[src/rtl/seq_1010_tx.sv]
// rtl/seq_1010_tx.sv - framed serial transmitter: 1010 marker then bit-stuffed payload
//
// Purpose: accepts a DATA_W-bit payload over valid/ready and sends it as a frame:
// the 1010 sync marker, then the payload MSB-first.
// A 1 is stuffed after every 1,0,1 seen in the payload region, so a
// non-overlapping 1010 detector on the line fires only on the marker.
//
// Ports:
//   clk         clock, all logic on posedge
//   rst         synchronous active-high reset (lands in GAP)
//   data_in     payload word, sampled on accept
//   valid_in    payload available (only looked at in IDLE)
//   ready_out   high only in IDLE
//   x_out       serial line bit, 0 whenever x_en is 0
//   x_en        high for marker, payload and stuffed bits
//   frame_done  one-cycle pulse on the first GAP cycle after a frame
//   stuff_cnt   stuffed bits in the current or last frame
module seq_1010_tx #(
  parameter int DATA_W   = 8,
  parameter int IDLE_GAP = 2
) (
  input  logic                          clk,
  input  logic                          rst,
  input  logic [DATA_W-1:0]             data_in,
  input  logic                          valid_in,
  output logic                          ready_out,
  output logic                          x_out,
  output logic                          x_en,
  output logic                          frame_done,
  output logic [$clog2(DATA_W+1)-1:0]   stuff_cnt
);

  localparam int CW = $clog2(DATA_W + 1);
  localparam int GW = $clog2(IDLE_GAP);

  typedef enum logic [2:0] {IDLE, PRE, DATA, STUFF, GAP} state_t;

  state_t            state;
  logic [DATA_W-1:0] shreg;    // remaining payload, MSB is the next bit out
  logic [CW-1:0]     dcnt;     // payload bits already emitted
  logic [2:0]        hist;     // last three bits emitted in the payload region
  logic [1:0]        pre_cnt;  // index of the marker bit currently on the line
  logic [GW-1:0]     gap_cnt;  // GAP cycles already completed

  // Every state register holds what is on the line in the current cycle, so
  // each edge decides the next bit from the bit just emitted (hist includes it).
  always_ff @(posedge clk) begin
    if (rst) begin
      state      <= GAP;
      gap_cnt    <= '0;
      x_out      <= 1'b0;
      x_en       <= 1'b0;
      ready_out  <= 1'b0;
      frame_done <= 1'b0;
      stuff_cnt  <= '0;
      shreg      <= '0;
      hist       <= '0;
      pre_cnt    <= '0;
      dcnt       <= '0;
    end else begin
      frame_done <= 1'b0;
      case (state)
        IDLE: begin
          if (valid_in) begin
            shreg     <= data_in;
            hist      <= '0;
            stuff_cnt <= '0;
            pre_cnt   <= '0;
            state     <= PRE;
            x_out     <= 1'b1;
            x_en      <= 1'b1;
            ready_out <= 1'b0;
          end
        end
        PRE: begin
          if (pre_cnt == 2'd3) begin
            state <= DATA;
            x_out <= shreg[DATA_W-1];
            hist  <= {hist[1:0], shreg[DATA_W-1]};
            shreg <= shreg << 1;
            dcnt  <= CW'(1);
          end else begin
            pre_cnt <= pre_cnt + 2'd1;
            // marker is 1,0,1,0: bit k+1 is 1 exactly when k is odd
            x_out   <= pre_cnt[0];
          end
        end
        DATA, STUFF: begin
          if (hist == 3'b101) begin
            // stuffed 1 breaks the 1010 pattern; payload does not advance
            state     <= STUFF;
            x_out     <= 1'b1;
            hist      <= {hist[1:0], 1'b1};
            stuff_cnt <= stuff_cnt + CW'(1);
          end else if (dcnt != CW'(DATA_W)) begin
            state <= DATA;
            x_out <= shreg[DATA_W-1];
            hist  <= {hist[1:0], shreg[DATA_W-1]};
            shreg <= shreg << 1;
            dcnt  <= dcnt + CW'(1);
          end else begin
            state      <= GAP;
            gap_cnt    <= '0;
            x_out      <= 1'b0;
            x_en       <= 1'b0;
            frame_done <= 1'b1;
          end
        end
        GAP: begin
          if (gap_cnt == GW'(IDLE_GAP - 1)) begin
            state     <= IDLE;
            ready_out <= 1'b1;
          end else begin
            gap_cnt <= gap_cnt + GW'(1);
          end
        end
        default: state <= GAP;
      endcase
    end
  end

endmodule

[config.mk]
export PLATFORM = asap7
export DESIGN_NAME = seq_1010_tx
export DESIGN_NICKNAME = d
export VERILOG_FILES = /design/src/rtl/seq_1010_tx.sv
export SDC_FILE = /design/constraint.sdc
export NUM_CORES = 1
export LEC_CHECK = 0
export BUFFER_PORTS_ARGS = -buffer_cell BUFx4_ASAP7_75t_R
export CAP_MARGIN = 20
export CORE_UTILIZATION = 30
export CORNER = WC
export DETAILED_ROUTE_END_ITERATION = 6
export SLEW_MARGIN = 0
export SYNTH_ARGS = -nofsm -noshare
export SYNTH_HDL_FRONTEND = slang
export SYNTH_SLANG_ARGS = --single-unit
[constraint.sdc]
# times in ps, capacitances in fF
create_clock -name clk -period 520 [get_ports clk]
set_input_delay 130 -clock clk [delete_from_list [all_inputs] [get_ports clk]]
set_output_delay 130 -clock clk [all_outputs]
set_load 5 [all_outputs]
==> impl_metrics.json, run 1 <==
{
  "status": "finished clean",
  "drt_drc_violations_left": 0,
  "final_cell_count_no_fill": 268,
  "layout-drive-gt1-share_pct": 37.6,
  "switchingPower_w": 0.0000383,
  "finalHoldViolCount": 0,
  "final_net_count": 212,
  "clock_tree.buffer_depth": 2,
  "yosys-top-cells-area": "DFFHQNx1 34%, OA211x2 6.1%, BUFx6f 5.9%, NOR2x1 5.3%, AO21x1 4.9%",
  "unrepaired_setup_endpoints_after_global_routing": "false",
  "p_per_area_nw_per_um2": 4670,
  "floorplan.rows": 33,
  "synth-compound-area-share_pct": 21.7,
  "achievable-frequency_mhz": 2130,
  "syn_inst": 191,
  "yosysTopAreaCell": "DFFHQNx1",
  "worst_skew_pair.late_latency_ps": 77,
  "firstDrtPassIters": 3,
  "dominantRegCellSynth": "DFFHQNx1",
  "grt_max_degree": 19,
  "power.ir.vdd_worst_mv": 1.01,
  "hp-class": "input port to flop",
  "share_clk_of_total_power_pct": 27.1,
  "syn_area_per_cell_um2": 0.130,
  "wire_per_inst_um": 1.44,
  "crit-reg2reg-capture": "shreg[2]",
  "reg2reg_depth": 5,
  "wirelength_um": 385,
  "diodes": 0,
  "die_height_um": 11.1,
  "mappedNetlistArea_um2": 24.8,
  "report.final.slew_viol_count": 0,
  "share_seq_of_total_power_pct": 49.0,
  "boundaryPins": 19,
  "hp-start": "rst",
  "worst_path_max_delay_cell": "OR4x1",
  "min_path_cells": 2,
  "synth-seq-area-share_pct": 34.1,
  "detail-route-antenna-nets": 0,
  "number_of_clock_sinks": 29,
  "post-cts-setup-buffers": 0,
  "critPathLaunchType": "flop",
  "post_layout_minimum_cycle_time_ps": 470,
  "critical_path.reg2reg.startpoint": "state[1]",
  "gpl.final_weighted_congestion": 0.514,
  "viasPerCell": 5.89,
  "number_of_synthesized_register_bits": 29,
  "endpoint_kind": "flop",
  "synth_simple_gate_area_share_pct": 28.3,
  "synth_fa_ha_area_share_pct": 0,
  "floorplan.die_area_um2": 123,
  "root_buffer": "BUFx2",
  "number_of_vias_after_detailed_routing": 1579,
  "number_of_warnings_printed_during_yosys_synthesis": 1,
  "max_cap_violations": 0,
  "reg2reg_setup_slack_ps": 50,
  "layout-area-overhead-vs-synth_pct": 9.34,
  "share_comb_of_total_power_pct": 23.9,
  "dominant_combinational_cell_family_by_area_after_synthesis": "simple AND/OR/NAND/NOR gates",
  "cp_slowest_stage_delay_ps": 130,
  "dp_cells": 260,
  "fillerInstances": 410,
  "p_int_w": 0.0000881,
  "groute.usage.overall_pct": 4.09,
  "tritoncts_clock_tree": "built",
  "worstHoldEndpoint": "stuff_cnt[2]",
  "cts_max_level": 2,
  "total_leakage_power_nw": 342,
  "netlist_top_cells_count": "29 x DFFHQNx1, 20 x INVx1, 15 x NOR2x1, 14 x AO21x1, 13 x OA211x2",
  "holdBufCountCts": 0,
  "clock_buffers_created_by_tritoncts": 5,
  "worst_clock_skew_ps": 8.13,
  "async_flop_share_pct": 0,
  "detailed_place_hpwl_um": 282,
  "synth.net_count": 202,
  "finalSetupTns_ps": 0,
  "setup.worst_path.class": "flop to flop",
  "timing.final.setup_violations": 0,
  "crit_path_cell_trace": "NAND2x2 -> OAI21x1 -> OR4x1 -> NAND2x1 -> OA211x2",
  "critical_path_arrival_ps": 524,
  "global_route_wire_length_before_repair_um": 648,
  "yosysMostFrequentCell": "DFFHQNx1",
  "crit_required_ps": 573,
  "portBuffers": 18,
  "placeableCoreArea_um2": 80.4,
  "register_clock_pin_slew_on_the_reported_worst_setup_and_hold_paths_ps": 46,
  "ctsResizeCount": 0,
  "power.switching_fraction_pct": 30.2,
  "drtIter0Drc": 86,
  "timing.critical_path.fanout_max": 16,
  "die_w_um": 11.1,
  "fin_crit_sh_pct": 90.4,
  "synth_cell_type_count": 33,
  "synthDominantCellAreaShare_pct": 34.1,
  "start_util_pct": 30.9,
  "globalRouteOverflowTotal": 0,
  "synth_xor_xnor_area_share_pct": 1.29,
  "worst_slew_margin_rel_pct": 39.1,
  "grt_pass1_vias": 1469,
  "least_margin_pin_slew_ps": 195
}
-- worst max-delay path: cells and delay by family (launching register included) --
kind | cells | cell delay (ps)
flip-flops | 1 | 129
AO/OA/AOI/OAI | 2 | 83
AND/OR/NAND/NOR | 3 | 232
-- per-layer routing --
layer  global-route usage (%)  wire, um  vias to the layer above
M6                          0         0                        0
M1                          -         -                      666
M2                       9.51       177                      835
M5                       1.19        10                        0
M4                       2.20        30                       12
M7                          0         0                        -
M3                       7.22       166                       66
-- layout make-up --
| cell class | count | area (um2) | share of cell area [%] |
|---|---|---|---|
| tap | 66 | 1.92 | 7.09 |
| sequential | 29 | 8.46 | 31.2 |
| clock buffer | 6 | 0.569 | 2.10 |
| multi-input combinational | 120 | 12.7 | 46.9 |
| inverter | 23 | 1.11 | 4.08 |
| clock inverter | 2 | 0.146 | 0.537 |
| timing repair buffer | 22 | 2.20 | 8.11 |
-- state kept, by name, indices dropped and copies added, names as in the netlist --
signal and cells:
stuff_cnt 4, ready_out 1, frame_done 1, hist 3
dcnt 4, x_en 1, shreg 8, x_out 1
pre_cnt 2, state 3, gap_cnt 1
-- kinds of logic after synthesis --
| logic type | count (synthesis) |
|---|---|
| DFF | 29 |
| AOI/OAI and AO/OA | 48 |
| and+or+nand+nor | 70 |
| buffers and inverters | 42 |
| xor gates and xnor gates | 2 |
-- layout by cell type (no fill, tap or decap), types with 2 or more instances in the layout --
master and instances:
AND5x2 2, OR3x1 9, OAI22x1 2, AOI211x1 4
BUFx2 8, NOR2x1 15, AND3x1 6, AOI21x1 2
INVx3 2, OA21x2 8, AND4x1 2, AO32x1 2
BUFx4 18, NAND2x2 3, INVx1 20, XNOR2x2 2
OAI21x1 2, OR4x1 2, OR5x1 2, INVx2 2
DFFHQNx1 29, NAND2x1 12, AND2x2 12, AO21x1 14
OA211x2 13
-- power by group through the flow --
stage	sequential (W)	combinational, W	clock (W)
floorplan	0.0000635	0.0000331	0
global placement	0.0000643	0.0000303	0
detailed placement	0.0000643	0.0000303	0
CTS	0.0000621	0.0000304	0.0000351
global route	0.0000623	0.0000317	0.0000367
finish	0.0000620	0.0000303	0.0000343
-- metrics by stage --
step                      cell area, um2  total power, W  hold WS, ps  utilization (%)  worst slack, ps
after floorplan                     24.8       0.0000967         82.9                -             82.9
after global placement              26.4       0.0000946         96.1             32.9             58.8
after global routing                27.1        0.000131         82.1             33.8             34.9
after CTS                           27.1        0.000128         85.8             33.8             49.4
final                               27.1        0.000127         87.6             33.8             49.7
after detailed placement            26.4       0.0000946         94.2             32.9             55.7
-- worst max-delay path by stage --
stage	from	end	slack, ps	cells after the start
after CTS	state[1]	shreg[2]	49	5
after floorplan	state[1]	shreg[7]	83	8
after global routing	state[1]	shreg[0]	35	5
final	state[1]	shreg[2]	50	5
after global placement	state[1]	shreg[0]	59	5
after detailed placement	state[1]	shreg[0]	56	5
Power figures use the tool's default switching activity.
==> run 2, diff against run 1 <==
--- a/config.mk
+++ b/config.mk
@@ -7,7 +7,7 @@
 export LEC_CHECK = 0
 export BUFFER_PORTS_ARGS = -buffer_cell BUFx4_ASAP7_75t_R
 export CAP_MARGIN = 20
-export CORE_UTILIZATION = 30
+export CORE_UTILIZATION = 40
 export CORNER = WC
 export DETAILED_ROUTE_END_ITERATION = 6
 export SLEW_MARGIN = 0
==> impl_metrics.json, run 2 (synthesis results as in run 1) <==
{
  "critical_path.n_buffers_inverters": 2,
  "finalSetupTns_ps": 0,
  "start_util_pct": 41.9,
  "setup.worst_path.class": "flop to flop",
  "report.final.slew_viol_count": 0,
  "holdBufCountCts": 0,
  "layout-area-overhead-vs-synth_pct": 7.93,
  "worst_path_max_delay_cell": "DFFHQNx1",
  "worst_path_dominant_cell_family": "flip-flops",
  "globalRouteOverflowTotal": 0,
  "drt_drc_violations_left": 0,
  "number_of_clock_sinks": 29,
  "commonest_non_fill_non_tap_cell_in_the_layout": "DFFHQNx1",
  "final_net_count": 214,
  "dp_cells": 252,
  "max_cap_violations": 0,
  "total_leakage_power_nw": 339,
  "worst_skew_pair.late_latency_ps": 74,
  "finalHoldViolCount": 0,
  "detail-route-antenna-nets": 0,
  "post-cts-setup-buffers": 0,
  "firstDrtPassIters": 2,
  "grt_pass1_vias": 1540,
  "die_height_um": 9.88,
  "worst_clock_skew_ps": 7.06,
  "layout-drive-gt1-share_pct": 38.2,
  "cpMostUsedCell": "BUFx2",
  "worst_slew_margin_rel_pct": 42.4,
  "global_route_wire_length_before_repair_um": 679,
  "wire_per_inst_um": 1.50,
  "reg2reg_setup_slack_ps": 62,
  "largest_reg_flops": 8,
  "crit_required_ps": 573,
  "crit_path_cell_trace": "BUFx2 -> OAI21x1 -> OR4x1 -> BUFx2 -> NAND2x1 -> OA211x2",
  "cts_max_level": 2,
  "placeableCoreArea_um2": 59.2,
  "layout.cells.most_common_list": "29 x DFFHQNx1, 20 x INVx1, 18 x BUFx4",
  "register_clock_pin_slew_on_the_reported_worst_setup_and_hold_paths_ps": 41,
  "die_w_um": 9.88,
  "min_path_cells": 1,
  "endpoint_kind": "flop",
  "clock_buffers_created_by_tritoncts": 5,
  "drtIter0Drc": 42,
  "number_of_vias_after_detailed_routing": 1577,
  "max_flop_register": "shreg",
  "viasPerCell": 6.07,
  "worstHoldEndpoint": "x_out",
  "cp_slowest_stage_delay_ps": 144,
  "grt_max_degree": 20,
  "p_per_area_nw_per_um2": 4550,
  "fin_crit_sh_pct": 88.1,
  "floorplan.rows": 28,
  "hp-class": "flop to flop",
  "root_buffer": "BUFx2",
  "floorplan.die_area_um2": 97.5,
  "achievable-frequency_mhz": 2180,
  "portBuffers": 18,
  "final_cell_count_no_fill": 260,
  "critical_path.reg2reg.startpoint": "state[2]",
  "clock_tree.buffer_depth": 2,
  "critical_path_arrival_ps": 511,
  "diodes": 0,
  "crit-reg2reg-capture": "shreg[3]",
  "groute.usage.overall_pct": 5.37,
  "ctsResizeCount": 0,
  "power.ir.vdd_worst_mv": 1.02,
  "reg2reg_depth": 6,
  "largestRegisters": "shreg (8), dcnt (4), stuff_cnt (4)",
  "timing.critical_path.fanout_max": 16,
  "least_margin_pin_slew_ps": 184,
  "gpl.final_weighted_congestion": 0.521,
  "critPathLaunchType": "flop",
  "hp-start": "x_out",
  "detailed_place_hpwl_um": 287,
  "timing.final.setup_violations": 0,
  "status": "finished clean",
  "boundaryPins": 19,
  "unrepaired_setup_endpoints_after_global_routing": "false",
  "post_layout_minimum_cycle_time_ps": 458,
  "tritoncts_clock_tree": "built",
  "wirelength_um": 391
}
run 2: changes by cell type in the layout (fill, tap and decap cells not counted):
cell    change
BUFx10      -1
BUFx6f      -1
BUFx2       +6
INVx3       -2
run 2: worst max-delay path by stage:
stage	startpoint	end	slack, ps	cells after the start
3_3_place_gp	state[2]	shreg[3]	75	6
6_report	state[2]	shreg[3]	62	6
5_1_grt	state[2]	shreg[1]	39	6
2_1_floorplan	state[1]	shreg[7]	83	8
4_1_cts	state[2]	shreg[3]	61	6
3_5_place_dp	state[2]	shreg[3]	65	6
run 2: through the flow:
stage | setup WS (ps) | total power, W | utilization [%] | cell area [um2] | hold WS (ps)
after global placement | 75.4 | 0.0000944 | 44.3 | 26.2 | 91.7
final | 61.7 | 0.000122 | 45.2 | 26.8 | 89.4
after CTS | 60.7 | 0.000123 | 45.2 | 26.8 | 88.6
after floorplan | 82.9 | 0.0000967 | - | 24.8 | 82.9
after detailed placement | 64.6 | 0.0000948 | 44.3 | 26.2 | 89.7
after global routing | 39.5 | 0.000126 | 45.2 | 26.8 | 85.1
run 2: power breakdown:
part           leakage (nW)  switching (W)  internal, W
Sequential             76.4     0.00000450    0.0000582
Combinational           255      0.0000147    0.0000147
Clock                  7.54      0.0000173    0.0000120
Total                   339      0.0000364    0.0000850
run 2: routing by layer:
layer  share of wire [%]  routed length [um]  global-route usage [%]
M3                    46                 181                    9.91
M7                     0                   0                       0
M2                    44                 171                    12.0
M5                   3.6                  14                    2.37
M4                   5.9                  23                    2.07
M6                     0                   0                       0
run 2: layout make-up:
class	instances	area, um2
Clock buffer	8	0.583
Fill cell	289	32.4
Inverter	23	1.11
Multi-Input combinational cell	120	12.7
Sequential cell	29	8.46
Tap cell	56	1.63
Timing Repair Buffer	24	2.27
==> run 3, diff against run 2 <==
--- a/config.mk
+++ b/config.mk
@@ -10,6 +10,7 @@
 export CORE_UTILIZATION = 40
 export CORNER = WC
 export DETAILED_ROUTE_END_ITERATION = 6
+export REMOVE_ABC_BUFFERS = 1
 export SLEW_MARGIN = 0
 export SYNTH_ARGS = -nofsm -noshare
 export SYNTH_HDL_FRONTEND = slang
==> impl_metrics.json, run 3 (synthesis results as in run 1) <==
{
  "worst_clock_skew_ps": 7.50,
  "worst_slew_margin_rel_pct": 44.1,
  "cp_slowest_stage_delay_ps": 145,
  "reg2reg_depth": 6,
  "report.final.slew_viol_count": 0,
  "globalRouteOverflowTotal": 0,
  "clock_tree.buffer_depth": 2,
  "m4_length_um": 30,
  "holdBufCountCts": 0,
  "floorplan.die_area_um2": 97.5,
  "power.ir.vdd_worst_mv": 0.935,
  "layout-drive-gt1-share_pct": 37.9,
  "post-cts-setup-buffers": 0,
  "gpl.final_weighted_congestion": 0.532,
  "logic_depth_of_the_worst_setup_path_including_buffers": 6,
  "ctsResizeCount": 0,
  "groute.usage.overall_pct": 5.19,
  "number_of_vias_after_detailed_routing": 1594,
  "number_of_clock_sinks": 29,
  "unrepaired_setup_endpoints_after_global_routing": "false",
  "grt_pass1_vias": 1494,
  "grt_max_degree": 20,
  "global_route_wire_length_before_repair_um": 656,
  "dpl-instance-area_um2": 26.2,
  "worst_skew_pair.late_latency_ps": 74,
  "multi_input_area_um2": 12.7,
  "fin_crit_sh_pct": 88.3,
  "setup.worst_path.class": "flop to flop",
  "diodes": 0,
  "fillerInstances": 288,
  "critPathLaunchType": "flop",
  "critical_path_arrival_ps": 510,
  "status": "finished clean",
  "viasPerCell": 6.15,
  "achievable-frequency_mhz": 2180,
  "wirelength_um": 390,
  "register_clock_pin_slew_on_the_reported_worst_setup_and_hold_paths_ps": 43,
  "crit_required_ps": 571,
  "root_buffer": "BUFx2",
  "placeableCoreArea_um2": 59.2,
  "critical_path.n_buffers_inverters": 2,
  "tritoncts_clock_tree": "built",
  "max_flop_register": "shreg",
  "floorplan.rows": 28,
  "layout.cells.most_common_list": "29 x DFFHQNx1, 20 x INVx1, 18 x BUFx4",
  "largest_reg_flops": 8,
  "timing.critical_path.fanout_max": 16,
  "worst_path_max_delay_cell": "DFFHQNx1",
  "commonest_non_fill_non_tap_cell_in_the_layout": "DFFHQNx1",
  "detail-route-antenna-nets": 0,
  "clock_buffers_created_by_tritoncts": 5,
  "cts_max_level": 2,
  "cpMostUsedCell": "BUFx2",
  "worst_path_dominant_cell_family": "flip-flops",
  "die_height_um": 9.88,
  "post_layout_minimum_cycle_time_ps": 459,
  "max_cap_violations": 0,
  "crit_path_cell_trace": "BUFx2 -> OAI21x1 -> OR4x1 -> BUFx2 -> NAND2x1 -> OA211x2",
  "detailed_place_hpwl_um": 297,
  "largestRegisters": "shreg (8), dcnt (4), stuff_cnt (4)",
  "hp-class": "flop to flop",
  "portBuffers": 18,
  "boundaryPins": 19,
  "routed-wl-m3_um": 179,
  "firstDrtPassIters": 3,
  "finalSetupTns_ps": 0,
  "min_path_cells": 1,
  "least_margin_pin_slew_ps": 179,
  "drtIter0Drc": 39,
  "final_cell_count_no_fill": 259,
  "drt_drc_violations_left": 0,
  "endpoint_kind": "flop",
  "stdcell_area_um2": 26.8,
  "timing.final.setup_violations": 0,
  "start_util_pct": 41.9,
  "wire_per_inst_um": 1.51,
  "layout-area-overhead-vs-synth_pct": 7.82,
  "finalHoldViolCount": 0,
  "dp_cells": 252,
  "route.layer.m2.wl_um": 172,
  "p_per_area_nw_per_um2": 4510,
  "regArea_um2": 8.46,
  "final_net_count": 214,
  "die_w_um": 9.88,
  "total_leakage_power_nw": 339
}
## run 3: report_power, final
group | switching [W] | internal, W
clock | 0.0000165 | 0.0000118
sequential | 0.00000459 | 0.0000583
combinational | 0.0000145 | 0.0000147
## run 3: layout make-up
class	count	share of cell area, %
clock buffers	7	2.07
inverters	23	4.14
multi-input cells	120	47.6
flip-flops and latches	29	31.6
well taps	56	6.10
repair buffers	24	8.50
## run 3: final timing paths
| check | slack, ps | end | startpoint |
|---|---|---|---|
| worst max-delay path | 61 | shreg[1] | state[2] |
| worst min-delay path | 89 | x_out | x_out |
| worst max register to register | 61 | shreg[1] | state[2] |
| worst min register to register | 89 | x_out | x_out |
## run 3: through the flow
stage	hold slack [ps]	power (W)	worst slack (ps)	util [%]
final	89.1	0.000121	61.0	45.2
after floorplan	81.8	0.0000875	31.2	-
after detailed placement	90.0	0.0000948	67.2	44.3
after global routing	83.1	0.000125	43.7	45.2
after CTS	88.3	0.000122	62.9	45.2
after global placement	90.9	0.0000945	75.3	44.3
## run 3: routing by layer
metal  part of all wire [%]  global-route usage [%]  up-vias
M2                       44                    11.3      857
M3                       46                    9.78       57
M6                        0                       0        0
M5                      2.1                    1.77        0
M4                      7.7                    2.52       11
M7                        0                       0        -
M1                        -                       -      669
